## src/rtl/lds_hw_pkg.sv

```systemverilog
// Shared constants and FSM encoding for the low-discrepancy point pipeline.
package lds_hw_pkg;
  localparam int INDEX_W_DEF = 32;
  localparam int ANGLE_W_DEF = 16;
  localparam int DATA_W_DEF  = 32;
  localparam int TIMEOUT_DEF = 64;

  typedef enum logic [1:0] {
    ST_IDLE  = 2'b00,
    ST_ISSUE = 2'b01,
    ST_WAIT  = 2'b10,
    ST_HOLD  = 2'b11
  } seq_state_e;
endpackage

```

## src/rtl/vdc_base2_angle.sv

```systemverilog
// Base-2 Van der Corput angle: bit-reversed index as a fraction of a full turn.
module vdc_base2_angle #(
  parameter int ANGLE_W = 16
) (
  input  logic [ANGLE_W-1:0] idx,
  output logic [ANGLE_W-1:0] angle
);
  for (genvar i = 0; i < ANGLE_W; i++) begin : g_rev
    assign angle[i] = idx[ANGLE_W-1-i];
  end
endmodule

```

## src/rtl/lds_circle_angle_sequencer.sv

```systemverilog
// Issues one CORDIC request per sequence index and streams the resulting
// cos/sin pair out as a point.
module lds_circle_angle_sequencer
  import lds_hw_pkg::*;
#(
  parameter int INDEX_W = INDEX_W_DEF,
  parameter int ANGLE_W = ANGLE_W_DEF,
  parameter int DATA_W  = DATA_W_DEF,
  parameter int TIMEOUT = TIMEOUT_DEF
) (
  input  logic               clk,
  input  logic               rst_n,
  input  logic               enable,
  input  logic               seed_load,
  input  logic [INDEX_W-1:0] seed_value,
  input  logic               cordic_ready,
  input  logic               cordic_done,
  input  logic [DATA_W-1:0]  cordic_cos,
  input  logic [DATA_W-1:0]  cordic_sin,
  output logic               cordic_start,
  output logic [ANGLE_W-1:0] cordic_angle,
  output logic               out_valid,
  input  logic               out_ready,
  output logic [DATA_W-1:0]  out_cos,
  output logic [DATA_W-1:0]  out_sin,
  output logic [INDEX_W-1:0] out_index,
  output logic               busy,
  output logic               timeout_err
);
  localparam int TW = $clog2(TIMEOUT + 1);

  seq_state_e         state;
  logic [INDEX_W-1:0] count;
  logic [INDEX_W-1:0] k;
  logic [ANGLE_W-1:0] k_angle;
  logic [TW-1:0]      tcnt;

  assign k    = count + INDEX_W'(1);
  assign busy = (state != ST_IDLE);

  vdc_base2_angle #(.ANGLE_W(ANGLE_W)) u_vdc (
    .idx   (k[ANGLE_W-1:0]),
    .angle (k_angle)
  );

  // Request fields are registered on the IDLE->ISSUE edge so that start,
  // angle and the bumped count are all visible during the ISSUE cycle.
  always_ff @(posedge clk or negedge rst_n) begin
    if (!rst_n) begin
      state        <= ST_IDLE;
      count        <= '0;
      tcnt         <= '0;
      cordic_start <= 1'b0;
      cordic_angle <= '0;
      out_valid    <= 1'b0;
      out_cos      <= '0;
      out_sin      <= '0;
      out_index    <= '0;
      timeout_err  <= 1'b0;
    end else if (seed_load) begin
      state        <= ST_IDLE;
      count        <= seed_value;
      cordic_start <= 1'b0;
      out_valid    <= 1'b0;
      timeout_err  <= 1'b0;
    end else begin
      unique case (state)
        ST_IDLE: begin
          if (enable && cordic_ready) begin
            state        <= ST_ISSUE;
            cordic_start <= 1'b1;
            count        <= k;
            cordic_angle <= k_angle;
          end
        end
        ST_ISSUE: begin
          state        <= ST_WAIT;
          cordic_start <= 1'b0;
          tcnt         <= '0;
        end
        ST_WAIT: begin
          if (cordic_done) begin
            state     <= ST_HOLD;
            out_cos   <= cordic_cos;
            out_sin   <= cordic_sin;
            out_index <= count;
            out_valid <= 1'b1;
          end else if (tcnt == TW'(TIMEOUT - 1)) begin
            // Abandon this k; the count stays advanced so it is skipped.
            state       <= ST_IDLE;
            timeout_err <= 1'b1;
          end else begin
            tcnt <= tcnt + TW'(1);
          end
        end
        ST_HOLD: begin
          if (out_ready) begin
            state     <= ST_IDLE;
            out_valid <= 1'b0;
          end
        end
        default: state <= ST_IDLE;
      endcase
    end
  end
endmodule

```

## config.mk

```make
export PLATFORM = ihp-sg13g2
export DESIGN_NAME = lds_circle_angle_sequencer
export DESIGN_NICKNAME = d
export VERILOG_FILES = /design/src/rtl/lds_hw_pkg.sv /design/src/rtl/vdc_base2_angle.sv /design/src/rtl/lds_circle_angle_sequencer.sv
export SDC_FILE = /design/constraint.sdc
export NUM_CORES = 1
export LEC_CHECK = 0
export CAP_MARGIN = 10
export CORE_MARGIN = 24
export CORE_UTILIZATION = 60
export DETAILED_ROUTE_END_ITERATION = 16
export DONT_BUFFER_PORTS = 1
export GPL_TIMING_DRIVEN = 0
export PLACE_DENSITY = 0.85
export SLEW_MARGIN = 20
export SYNTH_ARGS = -nofsm -noshare
export SYNTH_HDL_FRONTEND = slang
export SYNTH_SLANG_ARGS = --single-unit
```

## constraint.sdc

```tcl
create_clock -name clk -period 1.8 [get_ports clk]
set_clock_uncertainty 0.05 [all_clocks]
set_input_delay 0.36 -clock clk [delete_from_list [all_inputs] [get_ports clk]]
set_output_delay 0.36 -clock clk [all_outputs]
set_load 0.005 [all_outputs]
```

## ihp-sg13g2_excerpts/config.mk

```make
# From ihp-sg13g2/config.mk (excerpt)
# The design's config.mk overrides what is set with ?=.
export DONT_USE_CELLS += \
sg13g2_lgcp_1 \
sg13g2_sighold \
sg13g2_slgcp_1 \
sg13g2_dfrbp_2
export IO_PLACER_V ?= Metal2
export IO_PLACER_H ?= Metal3
export CORE_MARGIN ?= 17.5
export PLACE_DENSITY ?= 0.65
export MIN_ROUTING_LAYER    ?= Metal2
export MAX_ROUTING_LAYER    ?= Metal5
```

## ihp-sg13g2_excerpts/tech.lef

```lef
# From ihp-sg13g2/lef/sg13g2_tech.lef (excerpt)
LAYER Metal2
  TYPE ROUTING ;
  DIRECTION VERTICAL ;
  PITCH 0.48 ;
  WIDTH 0.20 ;
END Metal2
LAYER Metal3
  TYPE ROUTING ;
  DIRECTION HORIZONTAL ;
  PITCH 0.42 ;
  WIDTH 0.20 ;
END Metal3
LAYER Metal4
  TYPE ROUTING ;
  DIRECTION VERTICAL ;
  PITCH 0.48 ;
  WIDTH 0.20 ;
END Metal4
LAYER Metal5
  TYPE ROUTING ;
  DIRECTION HORIZONTAL ;
  PITCH 0.42 ;
  WIDTH 0.20 ;
END Metal5
# From ihp-sg13g2/lef/sg13g2_stdcell.lef (excerpt)
SITE CoreSite
  CLASS CORE ;
  SIZE 0.48 BY 3.78 ;
END CoreSite
```

## ihp-sg13g2_excerpts/setRC.tcl

```tcl
# From ihp-sg13g2/setRC.tcl (excerpt)
# Resistance in kohm and capacitance in pF, per um of wire. Final timing uses extracted values instead.
set_layer_rc -layer Metal2 -resistance 2.53519E-03 -capacitance 1.69121E-04
set_layer_rc -layer Metal3 -resistance 1.54329E-03 -capacitance 1.82832E-04
set_layer_rc -layer Metal4 -resistance 6.31424E-04 -capacitance 1.66454E-04
set_layer_rc -layer Metal5 -resistance 6.84051E-04 -capacitance 8.57431E-05
set_wire_rc -signal -resistance 2.07259E-03 -capacitance 1.73072E-04
set_wire_rc -clock -resistance 2.48603E-03 -capacitance 1.44812E-04
```

## ihp-sg13g2_excerpts/cells.lib

```liberty
/* Excerpt of the cell library that the flow read, with its values unchanged. It holds, for a
   selection of cell families, the type with the most instances after synthesis (run 1). It also
   covers part of the worst setup path after layout (run 1). Delay tables are given for some arcs of
   that path. Everything else is left out. */
/* ihp-sg13g2/lib/sg13g2_stdcell_typ_1p20V_25C.lib */
library (sg13g2_stdcell_typ_1p20V_25C) {
  delay_model : table_lookup;
  capacitive_load_unit (1,pf);
  leakage_power_unit : "1pW";
  time_unit : "1ns";
  voltage_unit : "1V";
  nom_temperature : 25;
  nom_voltage : 1.2;
  operating_conditions (sg13g2_stdcell_typ_1p20V_25C) {
    process : 1;
    temperature : 25;
    voltage : 1.2;
  }
  lu_table_template (TIMING_DELAY_7x7ds1) {
    variable_1 : input_net_transition;
    variable_2 : total_output_net_capacitance;
  }
  cell (sg13g2_buf_4) {
    area : 14.5152;
    pin (X) {
      direction : "output";
      function : "A";
      timing () {
        related_pin : "A";
        timing_sense : positive_unate;
        timing_type : combinational;
        cell_rise (TIMING_DELAY_7x7ds1) {
          index_1 ("0.0186, 0.0966, 0.174, 0.3294, 0.6408, 1.263, 2.5074");
          index_2 ("0.001, 0.0936, 0.156, 0.2592, 0.432, 0.72, 1.2");
          values ( \
            "0.0708627, 0.146472, 0.190494, 0.262318, 0.382614, 0.582578, 0.915767", \
            "0.112562, 0.189354, 0.233147, 0.305124, 0.425221, 0.625319, 0.958699", \
            "0.142069, 0.221334, 0.264958, 0.336668, 0.456993, 0.657009, 0.989728", \
            "0.186016, 0.270647, 0.313167, 0.384914, 0.504516, 0.704125, 1.03711", \
            "0.250398, 0.343617, 0.387176, 0.458528, 0.576566, 0.774763, 1.10751", \
            "0.343592, 0.452729, 0.497676, 0.567669, 0.685707, 0.882699, 1.21466", \
            "0.476174, 0.609273, 0.659483, 0.731131, 0.84833, 1.04444, 1.3752" \
          );
        }
      }
    }
    pin (A) {
      direction : "input";
      capacitance : 0.00370215;
    }
  }
  cell (sg13g2_dfrbpq_1) {
    area : 48.9888;
    cell_leakage_power : 510.516;
    pin (Q) {
      direction : "output";
      function : "IQ";
    }
    pin (CLK) {
      direction : "input";
      capacitance : 0.00276968;
    }
    pin (D) {
      direction : "input";
      capacitance : 0.00141962;
    }
    pin (RESET_B) {
      direction : "input";
      capacitance : 0.00508666;
    }
    ff (IQ,IQN) {
      clear : "RESET_B'";
      clocked_on : "CLK";
      next_state : "D";
    }
  }
  cell (sg13g2_mux2_1) {
    area : 18.144;
    cell_leakage_power : 246.339;
    pin (X) {
      direction : "output";
      function : "(!S*A0)+(S*A1)";
    }
    pin (A0) {
      direction : "input";
      capacitance : 0.00278055;
    }
    pin (A1) {
      direction : "input";
      capacitance : 0.00288461;
    }
    pin (S) {
      direction : "input";
      capacitance : 0.00505031;
    }
  }
  cell (sg13g2_nand2_1) {
    area : 7.2576;
    cell_leakage_power : 81.2456;
    pin (Y) {
      direction : "output";
      function : "!(A*B)";
    }
    pin (A) {
      direction : "input";
      capacitance : 0.00288593;
    }
    pin (B) {
      direction : "input";
      capacitance : 0.00297812;
    }
  }
  cell (sg13g2_o21ai_1) {
    area : 9.072;
    pin (Y) {
      direction : "output";
      function : "!((A1+A2)*B1)";
      timing () {
        related_pin : "A2";
        timing_sense : negative_unate;
        timing_type : combinational;
        cell_rise (TIMING_DELAY_7x7ds1) {
          index_1 ("0.0186, 0.0966, 0.174, 0.3294, 0.6408, 1.263, 2.5074");
          index_2 ("0.001, 0.0234, 0.039, 0.0648, 0.108, 0.18, 0.3");
          values ( \
            "0.0584838, 0.216364, 0.323736, 0.501108, 0.797254, 1.29094, 2.11355", \
            "0.0878974, 0.251992, 0.359716, 0.537206, 0.834034, 1.32767, 2.1505", \
            "0.108542, 0.286795, 0.394957, 0.572486, 0.869307, 1.3633, 2.186", \
            "0.138326, 0.351492, 0.466028, 0.646014, 0.942668, 1.43697, 2.25916", \
            "0.182284, 0.454787, 0.590403, 0.787454, 1.09313, 1.58775, 2.4096", \
            "0.246029, 0.602823, 0.773941, 1.01491, 1.36082, 1.8818, 2.7062", \
            "0.341258, 0.812032, 1.03885, 1.34698, 1.78162, 2.39048, 3.28783" \
          );
        }
      }
    }
    pin (A1) {
      direction : "input";
      capacitance : 0.00337155;
    }
    pin (A2) {
      direction : "input";
      capacitance : 0.0033406;
    }
    pin (B1) {
      direction : "input";
      capacitance : 0.00320963;
    }
  }
}
```

Word-level counts from Yosys, hierarchy flattened

Cells that the tools add are included.

Bitwise logic cells: 1
Mux-type cells: 23
Equal/unequal tests: 11
Reductions and logical operators: 18
Add/subtract/negate cells: 2

Operator list:

| cell                                                                  | count |
|---|---|
| 32-bit 2-to-1 mux                                                     | 3 |
| 32-bit by 1-bit adder with 32-bit output, second input constant       | 1 |
| 3-bit AND reduction                                                   | 5 |
| 7-bit 2-to-1 mux                                                      | 2 |
| 7-bit one-hot mux with 2 select lines                                 | 1 |
| 2-bit nonzero test                                                    | 6 |
| 2-bit 2-to-1 mux                                                      | 5 |
| 1-bit 2-to-1 mux                                                      | 9 |
| 3-bit inequality test, second input constant                          | 3 |
| 2-bit one-hot mux with 4 select lines                                 | 1 |
| 7-bit by 1-bit adder with 7-bit output, second input constant         | 1 |
| 7-bit by 6-bit equality test with 1-bit output, second input constant | 1 |
| 2-bit inequality test, second input constant                          | 3 |
| 3-bit nonzero test                                                    | 2 |
| 2-bit equality test, second input constant                            | 2 |
| 4-bit inequality test, second input constant                          | 1 |
| 1-bit one-hot mux with 2 select lines                                 | 2 |
| 2-bit AND reduction                                                   | 2 |
| 4-bit AND reduction                                                   | 1 |
| 2-bit by 1-bit equality test with 1-bit output, second input constant | 1 |
| 2-bit zero test                                                       | 1 |
| 1-bit logical AND                                                     | 1 |
| 1-bit NOT                                                             | 1 |

Register bits after elaboration: 156
Output and inout bits: 116

Longest topological paths before layout

Gate-level depths: netlist (run 1).

Word-level depth: 5
Depth in mapped cells: 9

Cells and area by module

A second synthesis (run 1) with hierarchy kept.

Cells, all modules: 577
Area, all modules: 12778.8 um^2

By module, submodules not included:

| module                     | cells each | times used | sequential area each (um^2) | area each (um^2) |
|---|---|---|---|---|
| lds_circle_angle_sequencer | 561        | 1          | 7642.3                      | 12662.7 |
| vdc_base2_angle            | 16         | 1          | 0.0                         | 116.1 |

Least setup slack after synthesis (run 1)

OpenSTA, ideal clock, no wires.

Kind: register to register
Start point: register count[9]
End point: register count[23]
Stages on the path, launching flop included: 8
Data arrival time: 1104 ps
Data required time: 1624 ps
Setup time: 126 ps
Clock period less this slack: 1280 ps
Path slack: 520 ps
Buffers on the path: 2
Path through: dfrbpq_1 -> buf_8 -> nand4_1 -> or4_1 -> buf_2 -> nor4_2 -> xnor2_1 -> o21ai_1

Longest elaborated chain between the ends: 4

Ends and longest elaborated chain:

| what                                     | RTL line                         | text |
|---|---|---|
| from (decl)                              | lds_circle_angle_sequencer.sv:33 | `logic [INDEX_W-1:0] count;` |
| from (signal assigned)                   | lds_circle_angle_sequencer.sv:62 | `count <= seed_value;` |
| from (signal assigned)                   | lds_circle_angle_sequencer.sv:72 | `count <= k;` |
| 32-bit by 1-bit adder with 32-bit output | lds_circle_angle_sequencer.sv:38 | `assign k = count + INDEX_W'(1);` |
| 32-bit 2-to-1 mux                        | lds_circle_angle_sequencer.sv:69 | `if (enable && cordic_ready) begin` |
| 32-bit 2-to-1 mux                        | lds_circle_angle_sequencer.sv:67 | `unique case (state)` |
| 32-bit 2-to-1 mux                        | lds_circle_angle_sequencer.sv:60 | `end else if (seed_load) begin` |

No other way between the ends. The select of a mux whose other input is x is not followed.
A chain may end at the register's enable or synchronous reset.

Final worst setup path (run 1)

Start point: register count[10]
End point: register count[20]

Same word-level chain as after synthesis.

Use of the excerpt's cells after synthesis (run 1)

Cells by type:

| library cell     | count | area of all instances (um^2) |
|---|---|---|
| dfrbpq_1         | 156   | 7642.3 |
| mux2_1           | 93    | 1687.4 |
| nand2_1          | 57    | 413.7 |
| o21ai_1          | 42    | 381.0 |
| buf_4            | 4     | 58.1 |
| other types (28) | 232   | 2407.7 |
| total            | 584   | 12590.1 |

Slew, load and delay along the final worst setup path (run 1)

Extracted parasitics: loads include the wires, and delays are computed at the effective capacitance, not at the whole load.

Kind: register to register
Launch clock arrival: 0.3589 ns

Arc by arc:

| library cell | pins   | edges      | input wire delay (ns) | input slew (ns) | fanout | load (pF) | arc delay (ns) |
|---|---|---|---|---|---|---|---|
| dfrbpq_1     | CLK->Q | rise->rise | 0.0000                | 0.0252          | 4      | 0.0259    | 0.2316 |
| nand4_1      | D->Y   | rise->fall | 0.0001                | 0.1109          | 4      | 0.0229    | 0.2903 |
| nor4_2       | C->Y   | fall->rise | 0.0004                | 0.2771          | 2      | 0.0126    | 0.2233 |
| buf_4        | A->X   | rise->rise | 0.0002                | 0.1856          | 3      | 0.0182    | 0.1601 |
| buf_1        | A->X   | rise->rise | 0.0002                | 0.0420          | 8      | 0.0417    | 0.1764 |
| nand4_1      | B->Y   | rise->fall | 0.0004                | 0.1747          | 1      | 0.0082    | 0.1788 |
| xor2_1       | B->X   | fall->fall | 0.0001                | 0.1360          | 1      | 0.0050    | 0.1343 |
| o21ai_1      | A2->Y  | fall->rise | 0.0000                | 0.0680          | 1      | 0.0029    | 0.0905 |

Data arrival time: 1.8456 ns
Data required time: 1.9802 ns
Path slack: 0.1346 ns

==> results of run 1 <==
critical path: stages (launching register included):
cell,delay (ns)
dfrbpq_1,0.23
nand4_1,0.29
nor4_2,0.22
buf_4,0.16
buf_1,0.18
nand4_1,0.18
xor2_1,0.13
o21ai_1,0.09
timing repair:
item | 4_1_cts | 5_1_grt
setup buffers | 0 | 0
setup endpoints to repair | 56 | 72
resized for setup | 2 | 7
hold buffers | 0 | 0
hold endpoints to repair | 0 | 0
through the flow:
step / TNS [ns] / power [mW] / hold WS, ns / utilization, %
5_1_grt: 0 / 11.2 / 0.0190 / 71.0
2_1_floorplan: 0 / 6.74 / 0.213 / -
3_5_place_dp: -0.865 / 7.15 / 0.228 / 63.3
6_report: 0 / 10.9 / 0.0472 / 71.0
3_3_place_gp: 0 / 7.08 / 0.224 / 62.3
4_1_cts: 0 / 10.9 / 0.0259 / 70.9
state kept, by name, indices dropped and copies added (netlist names):
register / count
cordic_angle: 16
cordic_start: 1
count: 32
out_cos: 32
out_index: 32
out_sin: 32
out_valid: 1
state: 2
tcnt: 7
timeout_err: 1
power by group through the flow:
| stage | combinational, mW | clock [mW] | sequential [mW] |
|---|---|---|---|
| 6_report | 0.713 | 3.79 | 6.39 |
| 5_1_grt | 0.787 | 3.97 | 6.48 |
| 4_1_cts | 0.713 | 3.81 | 6.42 |
| 3_5_place_dp | 0.697 | 0 | 6.45 |
| 3_3_place_gp | 0.656 | 0 | 6.43 |
| 2_1_floorplan | 0.585 | 0 | 6.16 |
layout by cell type (no fill, tap or decap), types with 2 or more instances in the layout:
cell	instances
o21ai_1	42
mux2_1	93
xor2_1	25
or2_1	4
and3_1	2
buf_2	29
a21oi_1	23
or4_1	3
nor4_2	4
nand2_1	57
buf_16	16
nor3_1	8
dfrbpq_1	156
xnor2_1	20
and2_1	6
a21o_1	4
buf_1	35
nor2_1	32
nand3_1	18
buf_4	4
nand4_1	15
nand2b_1	3
buf_8	35
inv_1	17
nor2b_1	5
worst min-delay path by stage:
stage | start | end | slack (ns)
final | seed_value[5] | count[5] | 0.05
after global routing | seed_value[0] | count[0] | 0.02
after detailed placement | tcnt[6] | tcnt[6] | 0.23
after floorplan | tcnt[6] | tcnt[6] | 0.21
after CTS | seed_value[1] | count[1] | 0.03
after global placement | tcnt[6] | tcnt[6] | 0.22
cell type report:
cell class	instances	area share (%)
Buffer	41	2.77
Inverter	13	0.493
Clock buffer	49	10.5
Timing Repair Buffer	29	1.57
Clock inverter	4	0.152
Multi-Input combinational cell	374	31.3
Sequential cell	156	53.3
synth_stat cells (all sizes together):
cell type / count
nand3b: 1
or2: 4
xor2: 25
mux2: 94
nand3: 18
nand2b: 3
and4: 1
or4: 3
a221oi: 1
nor2b: 5
nor3: 9
or3: 1
nor4: 5
and2: 6
dfrbpq: 156
and3: 2
xnor2: 20
o21ai: 42
nor2: 33
a21o: 4
inv: 13
a22oi: 1
nand2: 57
a21oi: 24
buf: 41
nand4: 15
metal layers:
metal,vias to the layer above,global-route usage [%]
Metal5,-,0
Metal3,104,15.8
Metal2,2240,23.0
Metal4,0,0
Metal1,2293,-
kinds of logic after synthesis:
| kind of cell | count (synthesis) | synth area share (%) |
|---|---|---|
| xor gates and xnor gates | 45 | 5.19 |
| buffers and inverters | 54 | 3.72 |
| and+or+nand+nor | 163 | 11.4 |
| DFF | 156 | 60.7 |
| AOI/OAI and AO/OA | 72 | 5.40 |
| muxes | 94 | 13.6 |
==> metrics, run 1 <==
antenna violations before repair 0; Max Fclk 600 MHz; largest net degree at the start of global routing 157; Filler Cells Inserted 803; first-pass detailed-route iteration total 4; # DRC 0; Clk network pwr share 34.8%; VDD IR max 6440 uV; WP data required 1.98 ns; PortBufs 0; Synth cell types 33; FF-to-FF path depth 7; routed via count 4637; CP arrival 1.85 ns; final setup margin 0.135 ns; post-synthesis sequential area ratio 60.7%; Cell Area, Placed 12800 um^2; Crit Path Class reg -> reg; n_diodes 0; first-pass GRT wire length 39200 um; Min Clock Period, post-route 1.67 ns; max-fanout violation count 1; Post-Place Worst Slack -0.0643 ns; failing checks fanout limit; Max transition margin 79.6%; Critical path origin count[10]; Sw Ratio 17.8%; H-tree depth 5; Ports 219; Design Area, Final 14300 um^2; register area 7640 um^2; syn nets 687; Die Y 193 um; Switch Pwr 1.94 mW; Root Buffer buf_8; Pins Over Slew Limit 0; Routed WL 27000 um; TritonCTS Buffers 49; max layer used Metal4; Site Rows 37; Yosys reg bits 156; crit path capture count[20]; final hold violations 0; gr usage total 9.52%; Yosys top cell by area dfrbpq_1; Logic pwr share 6.5%; Hold Crit Depth 2; status finished, violations left; CTS Sinks 156; yosys warns 1; unrepaired setup endpoints after global routing false; Internal 8.95 mW; DR WL Metal4 653 um; Max FO, Critical Path 8; Metal3 WL 12900 um; Tightest Pin Transition 0.510 ns; DPL Wire Length 20600 um; Reg clk slew, reported paths 0.03 ns; power per cell area 759 nW/um^2; Min-Delay Path Class in -> reg; total gr overflow 0; Synth Area per Inst 21.6 um^2; clock buffer depth 3; Tcrit/Tclk final 92.5%; Worst-Skew Late Latency 0.36 ns; Die Wd 193 um; dpl cells 612; Setup violations, final 0; Pleak 487 nW; Syn Inst Count 584; CORE AREA 20200 um^2; fin cells 666; Metal2 WL 13500 um; Crit. End Element register; Vias/cell 6.96; CTS tree built; Reg2Reg Setup Slack 0.13 ns; GPL Wtd Cong 0.596; Yosys top cell area share 60.7%; vias in the first global route 4858; num tapcells 0; Routed wire per std cell 40.6 um; CP Launch Type register; area occupied by multi-input gates 4480 um^2; Syn-to-layout area delta 13.9%; Die Area 37200 um^2; MaxCap Viol Count 0; Reg power frac 58.7%; Starting Density 62.3%; Post-Syn Area 12600 um^2; Critical R2R Capture count[20]; Routed Antenna Nets 0; Area contributors post-synth dfrbpq_1 (61%), mux2_1 (13%), nand2_1 (3.3%); r2r startpoint count[10]; Initial DRC Count 370; share of layout cells above drive strength 1 13.8%; Post-layout nets 767
Note: power is estimated with default switching activity, not from simulation.
==> run 2, diff against run 1 <==
CTS_BUF_LIST = sg13g2_buf_16   (was default)
==> run 2 against run 1 <==
Net effect: the run still ends with fanout limit unresolved; clock power is 41% higher; die area is the same; clock-buffer cell count is the same; final cell count stayed put; critical endpoint unchanged; highest routed layer is now Metal5.
==> metrics, run 2 (synthesized netlist as in run 1, its figures left out) <==
status finished, violations left; failing checks fanout limit; CTS tree built; PortBufs 0; gr usage total 9.80%; setup tns final 0 ns; Die Wd 193 um; Crit path max-delay family simple AND/OR/NAND/NOR gates; Max FO, Critical Path 8; largest net degree at the start of global routing 157; dpl cells 612; most common cell after layout, fill and taps aside dfrbpq_1; CP arrival 1.78 ns; Worst-Skew Late Latency 0.28 ns; Crit Path Class reg -> reg; Starting Density 62.3%; Tcrit/Tclk final 93.3%; CP Launch Type register; Min-Delay Path Class in -> reg; clock buffer depth 3; CP Cell Sequence nand4_1 -> nor4_2 -> buf_4 -> buf_1 -> nand4_1 -> xor2_1 -> o21ai_1; power per cell area 828 nW/um^2; DR WL Metal4 794 um; Pleak 471 nW; Pins Over Slew Limit 0; Metal2 WL 13900 um; fin cells 666; Post-layout nets 767; final hold violations 0; Initial DRC Count 372; max-fanout violation count 1; Max Fclk 596 MHz; Syn-to-layout area delta 19.7%; Filler Cells Inserted 722; Die Y 193 um; H-tree depth 5; Routed WL 27900 um; num tapcells 0; VDD IR max 9680 uV; unrepaired setup endpoints after global routing false; Layout Utilization 74.6%; Design Area, Final 15100 um^2; # DRC 0; Die Area 37200 um^2; Reg clk slew, reported paths 0.02 ns; Max transition margin 80.8%; Hold Buf Count CTS 0; Crit. End Element register; Site Rows 37; Root Buffer buf_16; MaxCap Viol Count 0; antenna violations before repair 0; GPL Wtd Cong 0.596; Setup violations, final 0; CTS Sinks 156; CORE AREA 20200 um^2; TritonCTS Buffers 49; n_diodes 0; share of layout cells above drive strength 1 13.8%; first-pass GRT wire length 40200 um; WP data required 1.90 ns; Vias/cell 7.07; routed via count 4706; Routed Antenna Nets 0; Min Clock Period, post-route 1.68 ns; most frequent cells in the layout dfrbpq_1 (156), mux2_1 (93), nand2_1 (57); Routed wire per std cell 41.9 um; Metal3 WL 13200 um; vias in the first global route 4891; Critical path buffers and inverters 2; Cell Area, Placed 12800 um^2; DPL Wire Length 20600 um; largest stage delay on the critical path 0.29 ns; Tightest Pin Transition 0.481 ns; CP max-delay cell nand4_1; Ports 219; total gr overflow 0; Critical Path Most Common Cell nand4_1; Post CTS Setup Buffer Count 0; first-pass detailed-route iteration total 4
[run 2: final cells by class]
class | instances | area (um^2) | share of cell area, %
plain buffers | 41 | 397 | 2.64
clock inverters | 4 | 21.8 | 0.144
inverters | 13 | 70.8 | 0.469
multi-input cells | 374 | 4480 | 29.7
flip-flops and latches | 156 | 7640 | 50.7
clock buffers | 49 | 2220 | 14.7
repair buffers | 29 | 236 | 1.56
[run 2: path summary, 6_finish.rpt]
| check | from | end | slack [ns] | depth (start not counted) |
|---|---|---|---|---|
| worst max-delay path | count[8] | count[20] | 0.12 | 7 |
| max in group asynchronous | rst_n | out_index[15] | 1.37 | 0 |
| worst max register to register | count[8] | count[20] | 0.12 | 7 |
| worst min register to register | tcnt[6] | tcnt[6] | 0.25 | 1 |
| worst min-delay path | seed_value[5] | count[5] | 0.13 | 2 |
| min in group asynchronous | rst_n | tcnt[2] | 0.15 | 0 |
[run 2: metrics by stage]
| step | hold slack (ns) | power [mW] | worst slack [ns] |
|---|---|---|---|
| floorplan | 0.213 | 6.74 | 0.520 |
| global placement | 0.224 | 7.08 | 0.351 |
| detailed placement | 0.228 | 7.15 | -0.0643 |
| CTS | 0.103 | 12.5 | 0.00235 |
| global route | 0.102 | 12.8 | 0.00652 |
| finish | 0.127 | 12.5 | 0.121 |
[run 2: what timing repair did]
action | in CTS | in global routing
setup endpoints to repair | 56 | 72
cloned | 0 | 0
gates resized for setup | 1 | 10
[run 2: report_power, final]
| part | internal, mW | total [mW] | switching [mW] |
|---|---|---|---|
| registers | 5.87 | 6.41 | 0.545 |
| logic | 0.445 | 0.723 | 0.278 |
| clock network | 3.94 | 5.35 | 1.40 |
| total | 10.3 | 12.5 | 2.22 |
[run 2: routing by layer]
| layer | part of all wire, % | global-route usage [%] |
|---|---|---|
| Metal4 | 2.8 | 0.0121 |
| Metal3 | 47 | 16.1 |
| Metal5 | 0.061 | 0 |
| Metal2 | 50 | 23.9 |
==> run 3, diff against run 2 <==
SETUP_SLACK_MARGIN = 0.1   (was default)
clock period = 1.7 ns   (was 1.8 ns; I/O delays follow)
==> run 3 against run 2 <==
Net effect: the run still ends with fanout limit unresolved; fmax rose by 9.7%; flip-flop and latch count unchanged; routed wire length rose by 1.6%; via count grew 1.3%; die area did not move; final cell count up 2.3%; clock-buffer cell count did not move; hold slack got worse by 0.018 ns; largest power group unchanged.
==> metrics, run 3 (synthesized netlist as in run 1, its figures left out) <==
Initial DRC Count 351; Tot Pwr 13.2 mW; gr usage total 9.84%; CP Launch Type register; Die Wd 193 um; status finished, violations left; Min Clock Period, post-route 1.53 ns; antenna violations before repair 0; PortBufs 0; Crit. End Element register; total gr overflow 0; Setup violations, final 0; Reg2Reg Setup Slack 0.17 ns; Ports 219; vias in the first global route 4897; Hold Buf Count CTS 0; # DRC 0; Routed wire per std cell 41.6 um; H-tree depth 5; DPL Wire Length 20600 um; max-fanout violation count 1; Pleak 462 nW; num tapcells 0; CORE AREA 20200 um^2; MaxCap Viol Count 0; Reg clk slew, reported paths 0.02 ns; routed via count 4767; most common cell after layout, fill and taps aside dfrbpq_1; Syn-to-layout area delta 21.5%; Metal2 Usage GRT 24.0%; Routed WL 28300 um; most frequent cells in the layout dfrbpq_1 (156), mux2_1 (93), nand2_1 (57); power per cell area 865 nW/um^2; first-pass GRT wire length 40300 um; Die Y 193 um; Max Fclk 653 MHz; Vias/cell 7.00; VDD IR max 10100 uV; GPL Wtd Cong 0.596; Crit Path Class reg -> reg; Routed Antenna Nets 0; failing checks fanout limit; share of layout cells above drive strength 1 15.7%; final setup margin 0.169 ns; Starting Density 62.3%; final hold violations 0; n_diodes 0; first-pass detailed-route iteration total 4; CTS tree built; Max FO, Critical Path 8; Post-layout nets 782; Pins Over Slew Limit 0; GRT busiest layer Metal2; largest net degree at the start of global routing 157; Metal3 GRT Util 16.2%; unrepaired setup endpoints after global routing true; Layout Utilization 75.7%; Worst-Skew Late Latency 0.28 ns; Metal4 GRT Util 0%; Cell Area, Placed 12800 um^2; CTS Sinks 156; Tcrit/Tclk final 90.0%; TritonCTS Buffers 49; Die Area 37200 um^2; Design Area, Final 15300 um^2; WP data required 1.80 ns; Site Rows 37; CP arrival 1.63 ns; Min-Delay Path Class in -> reg; Filler Cells Inserted 700; Tightest Pin Transition 0.303 ns; Root Buffer buf_16; Max transition margin 87.9%; Post-Place Worst Slack -0.164 ns; setup tns final 0 ns; clock buffer depth 3
-- run 3: cell count changes in the layout (fill, tap and decap cells not counted) --
| cell | before | now |
|---|---|---|
| buf_1 | 35 | 36 |
| buf_2 | 27 | 32 |
| nor3_2 | 1 | 2 |
| buf_4 | 6 | 12 |
| buf_8 | 2 | 5 |
| nor3_1 | 8 | 7 |
-- run 3: metrics by stage --
| stage | cells | hold WS (ns) |
|---|---|---|
| 2_1_floorplan | 584 | 0.213 |
| 3_3_place_gp | 584 | 0.224 |
| 3_5_place_dp | 612 | 0.228 |
| 4_1_cts | 667 | 0.0834 |
| 5_1_grt | 681 | 0.0755 |
| 6_report | 681 | 0.109 |
-- run 3: power by group --
group	switching, mW	internal [mW]
Sequential	0.581	6.21
Combinational	0.297	0.479
Clock	1.48	4.18
-- run 3: timing repair --
item | 4_1_cts | 5_1_grt
resized for setup | 19 | 14
pin swaps | 1 | 10
setup buffers | 2 | 13
endpoints found under the setup margin | 80 | 88
hold endpoints to repair | 0 | 0
-- run 3: area by class of cell --
| cell class | count | area, um^2 | area share [%] |
|---|---|---|---|
| Multi-Input combinational cell | 374 | 4490 | 29.4 |
| Clock buffer | 49 | 2220 | 14.5 |
| Buffer | 41 | 406 | 2.66 |
| Sequential cell | 156 | 7640 | 50.0 |
| Clock inverter | 4 | 21.8 | 0.142 |
| Inverter | 13 | 70.8 | 0.463 |
| Timing Repair Buffer | 44 | 437 | 2.86 |
-- run 3: critical path, stage by stage, from the launching register on --
cell and delay, ns:
dfrbpq_1 0.17, buf_4 0.11, nand3_1 0.21, nor4_2 0.20, buf_4 0.14, buf_2 0.13
nand4_1 0.16, xor2_1 0.14, o21ai_1 0.09
-- run 3: worst paths after layout --
path,start,to,cells after the start
min in group asynchronous,rst_n,count[26],0
worst min register to register,tcnt[6],tcnt[6],1
max in group asynchronous,rst_n,out_index[15],0
worst max-delay path,count[12],count[20],8
worst min-delay path,seed_value[5],count[5],2
worst max register to register,count[12],count[20],8
-- run 3: layer usage --
| layer | part of all wire [%] | wire length (um) |
|---|---|---|
| Metal3 | 47 | 13200 |
| Metal5 | 0 | 0 |
| Metal2 | 50 | 14300 |
| Metal4 | 2.9 | 831 |
